===== config.mk =====
export PLATFORM = ihp-sg13g2
export DESIGN_NAME = pipe_stage_buf
export DESIGN_NICKNAME = d
export VERILOG_FILES = /design/src/rtl/pipe_stage_buf.sv
export SDC_FILE = /design/constraint.sdc
export NUM_CORES = 1
export LEC_CHECK = 0
export ABC_CLOCK_PERIOD_IN_PS = 1000
export BUFFER_PORTS_ARGS = -buffer_cell sg13g2_buf_2
export CORE_MARGIN = 17
export CORE_UTILIZATION = 49
export DETAILED_ROUTE_END_ITERATION = 16
export PLACE_DENSITY = 0.85
export SYNTH_ARGS = -nofsm -noshare
export SYNTH_HDL_FRONTEND = slang
export SYNTH_SLANG_ARGS = --single-unit

===== constraint.sdc =====
create_clock -name CLK -period 1 [get_ports CLK]
set_clock_uncertainty 0.2 [all_clocks]
set_input_delay 0.1 -clock CLK [delete_from_list [all_inputs] [get_ports CLK]]
set_output_delay 0.1 -clock CLK [all_outputs]
set_load 0.005 [all_outputs]

===== src/rtl/pipe_stage_buf.sv =====
// Elastic pipeline stage: a DEPTH-entry in-order buffer with flush, freeze and bubble output.
// in_ready is decoded from occupancy and the flush/freeze controls only, never from out_ready.
module pipe_stage_buf #(
    parameter int                 DATA_W  = 32,
    parameter int                 DEPTH   = 2,
    parameter logic [DATA_W-1:0]  NOP_VAL = '0
) (
    input  logic                           CLK,
    input  logic                           nRST,
    input  logic                           in_valid,
    input  logic [DATA_W-1:0]              in_data,
    output logic                           in_ready,
    output logic                           out_valid,
    output logic [DATA_W-1:0]              out_data,
    input  logic                           out_ready,
    input  logic                           flush,
    input  logic                           freeze,
    output logic [$clog2(DEPTH+1)-1:0]     count,
    output logic                           squashed
);

    localparam int CNT_W = $clog2(DEPTH + 1);
    localparam int PTR_W = (DEPTH > 1) ? $clog2(DEPTH) : 1;
    localparam logic [CNT_W-1:0] FULL_CNT = CNT_W'(DEPTH);
    localparam logic [PTR_W-1:0] LAST_PTR = PTR_W'(DEPTH - 1);

    logic [DATA_W-1:0] r_mem [DEPTH];
    logic [PTR_W-1:0]  r_wptr;
    logic [PTR_W-1:0]  r_rptr;
    logic [CNT_W-1:0]  r_count;
    logic              r_squashed;

    logic w_push;
    logic w_pop;

    // Pointers wrap explicitly so non-power-of-two depths stay in range.
    function automatic logic [PTR_W-1:0] ptr_inc(input logic [PTR_W-1:0] p);
        return (p == LAST_PTR) ? '0 : p + 1'b1;
    endfunction

    // nRST gates in_ready so it drops immediately on reset, before any clock edge.
    assign in_ready  = nRST & (r_count < FULL_CNT) & ~freeze & ~flush;
    assign out_valid = (r_count != '0);
    assign out_data  = out_valid ? r_mem[r_rptr] : NOP_VAL;
    assign count     = r_count;
    assign squashed  = r_squashed;

    assign w_push = in_valid & in_ready;
    assign w_pop  = out_valid & out_ready & ~freeze & ~flush;

    always_ff @(posedge CLK or negedge nRST) begin
        if (!nRST) begin
            r_wptr     <= '0;
            r_rptr     <= '0;
            r_count    <= '0;
            r_squashed <= 1'b0;
        end else if (flush) begin
            r_wptr     <= '0;
            r_rptr     <= '0;
            r_count    <= '0;
            r_squashed <= (r_count != '0);
        end else begin
            r_squashed <= 1'b0;
            if (w_push) r_wptr <= ptr_inc(r_wptr);
            if (w_pop)  r_rptr <= ptr_inc(r_rptr);
            case ({w_push, w_pop})
                2'b10:   r_count <= r_count + 1'b1;
                2'b01:   r_count <= r_count - 1'b1;
                default: r_count <= r_count;
            endcase
        end
    end

    // Payload storage needs no reset: out_data is masked to NOP_VAL while empty.
    always_ff @(posedge CLK) begin
        if (w_push) r_mem[r_wptr] <= in_data;
    end

endmodule


Yosys cells after proc, flatten, opt, wreduce, memory -nomap -nowiden --
Memory sizes are Yosys's and may differ from the RTL's. Index checks and enable logic that the tools add are counted.
Storage, ports and cells: output and inout port bits 37, input port bits 38, memories 1, logic and storage cells 37, bits in writable memories 64, flip-flop bits (word level) 5
Cells by class: add/subtract/negate cells 4, equal/unequal tests 2, magnitude comparators 1, reduce and logical (&&, ||, !) cells 4, mux-type cells 12, bitwise logic cells 9
Memories:
- r_mem | depth 2, width 32, rd ports 1, clocked after memory_dff 0, wr ports 1, RTL line 27 | logic [DATA_W-1:0] r_mem [DEPTH];
Operators by type and width (count):
- $mux 32 | 1
- $mux 1 | 9
- $and 1x1->1 | 7
- $reduce_bool 2->1 | 3
- $pmux 2 s2 | 1
- $reduce_bool 3->1 | 1
- $add 1x1->1 const B | 2
- $add 2x1->2 const B | 1
- $eq 2x1->1 const B | 1
- $eq 2x2->1 const B | 1
- $lt 2x2->1 const B | 1
- $mux 2 | 1
- $not 1->1 | 2
- $sub 2x1->2 const B | 1

Depth between registers and ports, before layout --
Gate-level depths: netlist of the first run.
word-level depth 8, depth in mapped cells 6, mapped depth without buffers 4

Worst setup path after synthesis of the first run --
Ideal clock, no wire load.
path kind register to register, start point reg r_count[1], in the netlist count[1], end point mem r_mem[0][10], stages on the path, launching flop included 6, clock period less this slack 1.184 ns, data required time 0.682 ns, setup slack -0.184 ns, setup time 0.118 ns, arrival 0.866 ns, cell sequence dfrbpq_1 nor4_2 nand3_1 buf_4 buf_8 mux2_1
On the way: cells in the longest elaborated chain, start to end 7
Ends and longest elaborated chain:
- start: declaration | RTL line 30 | logic [CNT_W-1:0] r_count;
- start signal: assignment | RTL line 67 | 2'b10: r_count <= r_count + 1'b1;
- start signal: assignment | RTL line 68 | 2'b01: r_count <= r_count - 1'b1;
- start signal: assignment | RTL line 69 | default: r_count <= r_count;
- $lt 2x2->1 | RTL line 42 | assign in_ready = nRST & (r_count < FULL_CNT) & ~freeze & ~flush;
- $and 1x1->1 (3 in series) | RTL line 42
- named net in_ready | RTL line 12 | output logic in_ready,
- $and 1x1->1 | RTL line 48 | assign w_push = in_valid & in_ready;
- $mux 1 | RTL line 76 | if (w_push) r_mem[r_wptr] <= in_data;
- $mux 1 (implied by the code) | RTL line 76
- end: declaration | RTL line 27
The timed path passes the listed nets, and every way through them passes these cells.

Worst setup path after layout of the first run --
start point reg r_rptr, end point out out_data[7]
On the way: cells in the longest elaborated chain, start to end 2
Ends and longest elaborated chain:
- start: declaration | RTL line 29 | logic [PTR_W-1:0] r_rptr;
- start signal: assignment | RTL line 65 | if (w_pop) r_rptr <= ptr_inc(r_rptr);
- $mem_v2 2x32
- $mux 32 | RTL line 44 | assign out_data = out_valid ? r_mem[r_rptr] : NOP_VAL;
- end: declaration | RTL line 14 | output logic [DATA_W-1:0] out_data,
No other way between the ends.

==> metrics.txt, run 1 <==
status complete, but fails checks; failing checks max-fanout violations, negative setup slack; via count 2,648; CP required 700 ps; worst path cell trace buf_8 -> buf_1 -> nand2b_1 -> a21oi_2 -> buf_2; Max clock buf depth 2; share of layout cells above drive strength 1 0.338; GPL Wtd Cong 0.508; post-synthesis cell count 274; CP peak stage delay 200 ps; vias in the first global route 2,824; clk slew on worst S/H paths 40 ps; antenna violations before repair 0; Critical Path End Type output pin; clock insertion delay at the later pin of the skew report 330 ps; Seq cells post-synth 69; Fin. Hold Viols 0; Max Cap Viol 0; vias per cell 5.06; total grt overflow 0; worst-path maximum fanout 7; H-tree depth 4; post-placement worst setup slack -272 ps; Die Height 143 um; fillers 365; largest net degree at the start of global routing 17; die area 0.0205 mm2; PortBufs 74; max-fanout violation count 1; post-route cell area 0.00940 mm2; Final min period 1360 ps; Routed Antenna Nets 0; Critical Path AT 1060 ps; RSZ-0062 raised after global routing true; number of diodes 0; Tcrit/Tclk final 1.36; fmax 735 MHz; # DRC 0; Ys Warns 1; Final Max Slew Viols 0; average detailed-routed wire length per instance 24.7 um; fin worst setup slack -360 ps; VDD IR-drop max 6690 uV; post-synthesis sequential area ratio 0.578; Cell variety after synth 20; CTS Root Cell buf_4; Avg Cell Area, Syn 21.3 um2; Rel. slew slack 0.923; synthesized cell area 0.00585 mm2; row count 28; CP startpoint kind flip-flop; Synth-to-Final Area Change 60.8%; Crit Path Category flip-flop to output pin; Final setup viols 102; Worst Hold Slack 62.7 ps; dpl hpwl 8.10 mm; Post-DP Area 0.00735 mm2; clock buffer count from CTS 17; CP max stage cell dfrbpq_2; Core Box Area 0.0115 mm2; clk sink count 69; Layout Utilization 0.815; well tap count 0; CP delay by family, top buffers and inverters; Bufs and invs on worst path 3; Total Routing Usage GR 0.0844; Cell Pwr Density 788 mW/mm2; Die Width 143 um; TritonCTS clock tree built; first-pass GRT wire length 18.9 mm; Leak 242 nW; Nets 552; Initial Util 0.507; Starting DRT DRC Count 166; Tightest Hold Check Type input pin to flip-flop; TritonRoute pass-1 iters 5; IO Count 75; Routed WL 12.9 mm; Worst Max-Slew Pin Slew 192 ps
## sequential cells by signal, indices dropped and copies added (netlist names)
signal and count:
r_mem 64, squashed 1, r_wptr 1, count 2
r_rptr 1
## routing by layer
layer   part of all wire  global-route usage  wire, um  vias to the layer above
Metal1                 -                   -         -                     1423
Metal2              0.60               0.226      7770                     1197
Metal3              0.39               0.123      5000                       28
Metal4             0.013                   0       167                        0
Metal5                 0                   0         0                        -
## where the power goes
group / switching, W / internal (W)
Combinational: 0.000355 / 0.000566
Clock: 0.000801 / 0.00124
Sequential: 0.000163 / 0.00429
Total: 0.00132 / 0.00609
## cell usage after synthesis
cell	count	area, um2
a21o_1	1	12.7
nor4_1	1	10.9
o21ai_1	2	18.1
nor3_1	1	9.07
buf_8	6	142
a221oi_1	1	14.5
nor2b_1	3	27.2
nand2_1	34	247
dfrbpq_1	69	3380
nor2_1	4	29.0
nand2b_1	33	299
xnor2_1	1	14.5
buf_1	10	72.6
a21oi_1	35	318
inv_1	3	16.3
nor4_2	1	21.8
buf_4	2	29.0
tiehi	1	7.26
nand3_1	2	18.1
mux2_1	64	1160
## final timing paths
| kind | endpoint | slack [ps] | start | depth (start not counted) |
|---|---|---|---|---|
| max in group asynchronous | squashed | 270 | nRST | 3 |
| hold reg to reg | r_mem[1][28] | 120 | r_mem[1][28] | 1 |
| setup / recovery | out_data[7] | -360 | r_rptr | 5 |
| setup reg to reg | r_mem[0][3] | -360 | count[1] | 8 |
| hold / removal | r_mem[1][28] | 60 | in_valid | 5 |
| min in group asynchronous | count[1] | 300 | nRST | 3 |
## layout make-up
class,instances,area [um2],area share
repair buffers,176,2690,0.286
flip-flops and latches,69,3380,0.360
clock buffers,17,392,0.0417
tie cells,64,464,0.0494
inverters,3,29.0,0.00309
clock inverters,11,59.9,0.00637
multi-input cells,183,2390,0.254
## layout by cell type (no fill, tap or decap), drive strengths merged, types with 2 or more instances in the layout
cell type | netlist | final
buf | 18 | 155
o21ai | 2 | 2
nor4 | 2 | 2
nand2 | 34 | 34
nor2b | 3 | 3
nand3 | 2 | 2
inv | 3 | 14
nor2 | 4 | 4
a21oi | 35 | 35
mux2 | 64 | 64
tiehi | 1 | 64
dfrbpq | 69 | 69
dlygate4sd3 | 0 | 38
nand2b | 33 | 33
## tightest hold or removal path: cells and delay by family
family	cells	cell delay [ps]
buf+inv	3	280
mux	1	90
simple gates	1	60
## metrics by stage
stage	cells	TNS (ps)	total power, W
after global placement	435	-12120	0.00507
after global routing	523	-41020	0.00768
after CTS	514	-29670	0.00734
after detailed placement	435	-17490	0.00512
final	523	-32140	0.00741
after floorplan	337	-7780	0.00482
## cell families (layout without fill, tap and decap cells)
kind of cell           count (synthesis)  after routing  synth area share
other                                  1             64           0.00124
XOR/XNOR                               1              1           0.00248
AO/OA/AOI/OAI                         39             39            0.0621
AND/OR/NAND/NOR                       79             79             0.113
buffers and inverters                 21            207            0.0444
flip-flops                            69             69             0.578
multiplexers                          64             64             0.199
## repair_timing
item | 4_1_cts | 5_1_grt
hold endpoints to repair | 74 | 0
setup buffers | 14 | 9
pin swaps | 4 | 7
gates resized for setup | 61 | 32
cloned | 0 | 0
endpoints found under the setup margin | 101 | 104
hold buffers | 38 | 0
Power figures use the tool's default switching activity.
==> run 2: changes to the inputs <==
--- a/constraint.sdc
+++ b/constraint.sdc
@@ -4,2 +4,2 @@
 set_output_delay 0.1 -clock CLK [all_outputs]
-set_load 0.005 [all_outputs]
+set_load 0.01 [all_outputs]
==> run 2 against run 1 <==
The flow still finishes with violations (max-fanout violations, negative setup slack). Worst setup slack gained 34 ps. Maximum frequency is 2.5% higher. Cell count is 1.9% lower. Clock-buffer cell count stayed put. Sequential power about the same. Via count fell by 2.3%. Register-to-register slack better by 50 ps. Wire length down 3.4%. Critical endpoint is now out_data[3].
==> metrics.txt, run 2 (same netlist as run 1, synthesis figures left out) <==
well tap count 0 (unchanged); CP Launch Point count[1] (was r_rptr); CP peak stage delay 190 ps (was 200 ps); vias per cell 5.04 (was 5.06); Tcrit/Tclk final 1.33 (was 1.36); clock insertion delay at the later pin of the skew report 330 ps (about the same); failing checks max-fanout violations, negative setup slack (unchanged); fin worst setup slack -326 ps (was -360 ps); most frequent cell on the critical path buf_8; vias in the first global route 2,874 (was 2,824); Crit Path Category flip-flop to output pin (unchanged); CP required 700 ps (about the same); clk slew on worst S/H paths 30 ps (was 40 ps); average detailed-routed wire length per instance 24.3 um (was 24.7 um); Reg area 0.00339 mm2 (was 0.00338 mm2); commonest non-fill, non-tap cell in the layout buf_2 (unchanged); Core Box Area 0.0115 mm2 (unchanged); post-placement worst setup slack -232 ps (was -272 ps); Critical Path End Type output pin (unchanged); IO Count 75 (unchanged); Final Max Slew Viols 0 (unchanged); Metal4 Use GR 0 (unchanged); TritonCTS clock tree built (unchanged); GPL Wtd Cong 0.504 (was 0.508); clk sink count 69 (unchanged); largest net degree at the start of global routing 17 (unchanged); Leak 245 nW (was 242 nW); CTS Root Cell buf_4 (unchanged); Initial Util 0.507 (unchanged); Tightest Hold Check Type input pin to flip-flop (unchanged); via count 2,588 (was 2,648); antenna violations before repair 0 (unchanged); number of diodes 0 (unchanged); Rel. slew slack 0.915 (was 0.923); max-fanout violation count 1 (unchanged); first-pass GRT wire length 19.1 mm (was 18.9 mm); Top reg by flops r_mem (unchanged); die area 0.0205 mm2 (unchanged); TritonRoute pass-1 iters 4 (was 5); Cell Pwr Density 809 mW/mm2 (was 788 mW/mm2); fin cells 513 (was 523); Max Cap Viol 0 (unchanged); CP startpoint kind flip-flop (unchanged); most frequent cells in the layout buf_2 (77), dfrbpq_1 (66), mux2_1 (64), tiehi (64) (was buf_2 (79), dfrbpq_1 (67), mux2_1 (64), tiehi (64), buf_8 (43)); clock buffer count from CTS 17 (unchanged); Worst Max-Slew Pin Slew 213 ps (was 192 ps); worst path cell trace buf_8 -> nor2_2 -> buf_8 -> buf_1 -> a21oi_2 -> buf_2 (was buf_8 -> buf_1 -> nand2b_1 -> a21oi_2 -> buf_2); power after layout 0.00734 W (was 0.00741 W); dpl hpwl 8.30 mm (was 8.10 mm); # DRC 0 (unchanged); share of layout cells above drive strength 1 0.327 (was 0.338); VDD IR-drop max 9960 uV (was 6690 uV); Total Routing Usage GR 0.0852 (was 0.0844); Die Width 143 um (unchanged); gr busiest metal Metal2 (unchanged); area occupied by multi-input gates 0.00238 mm2 (was 0.00239 mm2); total grt overflow 0 (unchanged); row count 28 (unchanged); Layout Utilization 0.787 (was 0.815); RSZ-0062 raised after global routing true (unchanged); Cells after DPL 436 (was 435); fmax 754 MHz (was 735 MHz); Routed WL 12.5 mm (was 12.9 mm); fillers 435 (was 365); setup_tns -29,480 ps (was -32,140 ps); Routed Antenna Nets 0 (unchanged); H-tree depth 4 (unchanged); CP max stage cell dfrbpq_2 (unchanged); hold_sp freeze (was in_valid); status complete, but fails checks (unchanged); Critical Path AT 1030 ps (was 1060 ps); Die Height 143 um (unchanged); PortBufs 74 (unchanged); Max clock buf depth 2 (unchanged); reg-to-reg startpoint count[1] (unchanged); CP delay by family, top buffers and inverters (unchanged); Metal2 Use GR 0.229 (was 0.226); Fin. Hold Viols 0 (unchanged); Bufs and invs on worst path 4 (was 3); grt Metal3 use 0.124 (was 0.123); Starting DRT DRC Count 133 (was 166); Nets 542 (was 552); Final setup viols 101 (was 102); worst-path maximum fanout 7 (unchanged); Synth-to-Final Area Change 55.2% (was 60.8%); number of flip-flops in the largest register 64 (unchanged); Final min period 1330 ps (was 1360 ps)
-- run 2: layer usage --
| metal | wire, um | share of wire | vias to the layer above |
|---|---|---|---|
| Metal1 | - | - | 1394 |
| Metal2 | 7380 | 0.59 | 1158 |
| Metal3 | 4960 | 0.40 | 36 |
| Metal4 | 157 | 0.013 | 0 |
| Metal5 | 0 | 0 | - |
-- run 2: layout make-up --
| type | count | area share |
|---|---|---|
| Sequential cell | 69 | 0.373 |
| Multi-Input combinational cell | 183 | 0.263 |
| Timing Repair Buffer | 166 | 0.260 |
| Tie cell | 64 | 0.0512 |
| Clock buffer | 17 | 0.0432 |
| Clock inverter | 11 | 0.00660 |
| Inverter | 3 | 0.00320 |
-- run 2: tightest hold or removal path: stages --
cell and delay [ps]:
buf_2 60, nor4_2 60, buf_1 70, a21o_1 110
a21oi_1 70
-- run 2: path summary, 6_finish.rpt --
check | depth (start not counted) | slack, ps | end
worst min register to register | 1 | 120 | r_mem[0][22]
worst min-delay path | 5 | 2 | r_wptr
worst max register to register | 6 | -310 | r_mem[0][18]
max in group asynchronous | 3 | 270 | r_rptr
min in group asynchronous | 3 | 310 | squashed
worst max-delay path | 6 | -330 | out_data[3]
-- run 2: per-stage QoR --
step | instance area [um2] | hold slack (ps)
finish | 9070 | 1.62
global route | 9070 | 4.89
CTS | 8900 | -23.3
detailed placement | 7420 | 102
global placement | 7420 | 102
floorplan | 6310 | -47.3
-- run 2: power by group --
| part | internal [W] | switching [W] |
|---|---|---|
| clock | 0.00124 | 0.000768 |
| combinational | 0.000533 | 0.000349 |
| sequential | 0.00429 | 0.000165 |
-- run 2: repair_timing --
action,in CTS,in global routing
pin swaps,12,3
setup buffers,6,5
gates resized for setup,50,18
hold endpoints to repair,74,0
setup endpoints to repair,103,105
hold buffers,38,0
==> run 3: changes to the inputs <==
--- a/config.mk
+++ b/config.mk
@@ -7,3 +7,3 @@
 export LEC_CHECK = 0
-export ABC_CLOCK_PERIOD_IN_PS = 1000
+export ABC_CLOCK_PERIOD_IN_PS = 1100
 export BUFFER_PORTS_ARGS = -buffer_cell sg13g2_buf_2
==> constraint.sdc (replaced) <==
create_clock -name CLK -period 1.1 [get_ports CLK]
set_clock_uncertainty 0.2 [all_clocks]
set_input_delay 0.22 -clock CLK [delete_from_list [all_inputs] [get_ports CLK]]
set_output_delay 0.22 -clock CLK [all_outputs]
set_load 0.01 [all_outputs]
==> run 3 against run 2 <==
Largest power group unchanged. Sequential power decreased by 9.0%. Clock power fell by 5%. Combinational power down 3.2%. The run still ends with max-fanout violations, negative setup slack unresolved. Register-to-register slack improved by 50 ps. First-iteration DRC count rose by 3.8%. Flip-flop and latch count is the same. Highest routed layer unchanged. Critical path type unchanged. Critical path depth is the same. Worst setup slack worse by 46 ps. Critical endpoint is now out_data[26]. Total power down 7.3%. Clock-buffer cell count is 4 higher.
==> metrics.txt, run 3 (same netlist as run 1, synthesis figures left out) <==
status complete, but fails checks (unchanged); failing checks max-fanout violations, negative setup slack (unchanged); reg-to-reg startpoint count[1] (unchanged); Core Box Area 0.0115 mm2 (unchanged); CP peak stage delay 200 ps (was 190 ps); max-fanout violation count 1 (unchanged); fmax 679 MHz; via count 2,634 (was 2,588); Tightest Hold Check Type input pin to async pin (was input pin to flip-flop); Crit Path Category flip-flop to output pin (unchanged); Leak 238 nW (was 245 nW); wl on Metal2 7.60 mm (was 7.38 mm); Routed WL 13.0 mm (was 12.5 mm); clk slew on worst S/H paths 30 ps (about the same); Die Width 143 um (unchanged); Post-DP Area 0.00741 mm2 (was 0.00742 mm2); number of flip-flops in the largest register 64 (unchanged); most frequent cell on the critical path buf_8 (unchanged); PortBufs 74 (unchanged); H-tree depth 4 (unchanged); Critical Path End Type output pin (unchanged); most frequent cells in the layout buf_2 (75), dfrbpq_1 (66), mux2_1 (64), tiehi (64), buf_8 (40) (was buf_2 (77), dfrbpq_1 (66), mux2_1 (64), tiehi (64)); VDD IR-drop max 6580 uV (was 9960 uV); R2R Path End r_mem[0][29] (was r_mem[0][18]); Routed Antenna Nets 0 (unchanged); worst-path maximum fanout 6 (was 7); Metal3 wire len 5.00 mm (was 4.96 mm); TritonCTS clock tree built (unchanged); share of layout cells above drive strength 1 0.346 (was 0.327); Top reg by flops r_mem (unchanged); Total Routing Usage GR 0.0890 (was 0.0852); vias in the first global route 2,901 (was 2,874); number of diodes 0 (unchanged); CTS Root Cell buf_4 (unchanged); die area 0.0205 mm2 (unchanged); fin cells 518 (was 513); Final min period 1470 ps; routed length on Metal4 362 um (was 157 um); Initial Util 0.507 (unchanged); average detailed-routed wire length per instance 25.0 um (was 24.3 um); antenna violations before repair 0 (unchanged); well tap count 0 (unchanged); Max Cap Viol 0 (unchanged); commonest non-fill, non-tap cell in the layout buf_2 (unchanged); power after layout 0.00681 W (was 0.00734 W); clock insertion delay at the later pin of the skew report 330 ps (about the same); Nets 543 (was 542); post-route cell area 0.00952 mm2 (was 0.00907 mm2); total grt overflow 0 (unchanged); worst path cell trace buf_8 -> buf_16 -> buf_8 -> nand2b_1 -> a21oi_1 -> buf_2 (was buf_8 -> nor2_2 -> buf_8 -> buf_1 -> a21oi_2 -> buf_2); largest net degree at the start of global routing 17 (unchanged); IO Count 75 (unchanged); Critical Path AT 1050 ps (was 1030 ps); Cells after DPL 437 (was 436); Final setup viols 100 (was 101); first-pass GRT wire length 19.9 mm (was 19.1 mm); Worst Max-Slew Pin Slew 191 ps (was 213 ps); GPL Wtd Cong 0.509 (was 0.504); Rel. slew slack 0.924 (was 0.915); Die Height 143 um (unchanged); Synth-to-Final Area Change 62.8% (was 55.2%); CP max stage cell dfrbpq_2 (unchanged); CP required 680 ps (was 700 ps); setup_tns -26,240 ps (was -29,480 ps); Tcrit/Tclk final 1.34; Max clock buf depth 2 (unchanged); Final Max Slew Viols 0 (unchanged); RSZ-0062 raised after global routing true (unchanged); # DRC 0 (unchanged); row count 28 (unchanged); Starting DRT DRC Count 138 (was 133); post-placement worst setup slack -277 ps (was -232 ps); worst reg-to-reg setup slack -260 ps (was -310 ps); vias per cell 5.08 (was 5.04); TritonRoute pass-1 iters 4 (unchanged); Fin. Hold Viols 0 (unchanged); Cell Pwr Density 715 mW/mm2 (was 809 mW/mm2); fin worst setup slack -373 ps (was -326 ps); CP startpoint kind flip-flop (unchanged); dpl hpwl 8.21 mm (was 8.30 mm); clk sink count 69 (unchanged); clock buffer count from CTS 17 (unchanged); Worst Reg-to-Reg Cells 8 (was 6)
[run 3: worst max-delay path by stage]
stage / from / endpoint / slack, ps / depth (start not counted)
after floorplan: freeze / r_mem[0][10] / -100 / 5
after global placement: freeze / r_mem[1][11] / -210 / 6
after detailed placement: freeze / r_mem[0][18] / -280 / 6
after CTS: r_rptr / out_data[21] / -360 / 6
after global routing: r_rptr / out_data[26] / -460 / 6
final: r_rptr / out_data[26] / -370 / 6
[run 3: worst max-delay path: cells and delay by family, from the launching register on]
kind	cells	cell delay [ps]
AOI/OAI and AO/OA	1	90
and+or+nand+nor	1	80
buffers and inverters	4	350
DFF	1	200
[run 3: routing by layer]
metal,track usage,vias to the layer above,share of wire
Metal1,-,1407,-
Metal2,0.248,1173,0.59
Metal3,0.122,54,0.39
Metal4,0.000681,0,0.028
Metal5,0,-,0
[run 3: cell type report]
class / count / area [um2]
flip-flops and latches: 69 / 3390
repair buffers: 167 / 2770
multi-input cells: 183 / 2400
fillers: 371 / 2010
tie cells: 64 / 464
clock buffers: 21 / 421
clock inverters: 11 / 59.9
inverters: 3 / 29.0
[run 3: power by group]
part | switching [W] | internal [W] | total, W
sequential | 0.000150 | 0.00390 | 0.00405
clock | 0.000740 | 0.00117 | 0.00191
combinational | 0.000329 | 0.000524 | 0.000854
total | 0.00122 | 0.00559 | 0.00681
[run 3: repair_timing]
item | CTS | global route
pin swaps | 11 | 7
endpoints found under the setup margin | 101 | 101
gates cloned | 0 | 0
hold buffers | 35 | 0
endpoints found under the hold margin | 69 | 0
setup buffers | 8 | 7
gates resized for setup | 75 | 25
[run 3: metrics by stage]
step	hold WS [ps]	utilization
2_1_floorplan	72.7	-
3_3_place_gp	109	0.641
3_5_place_dp	110	0.642
4_1_cts	33.1	0.798
5_1_grt	67.6	0.826
6_report	63.5	0.826
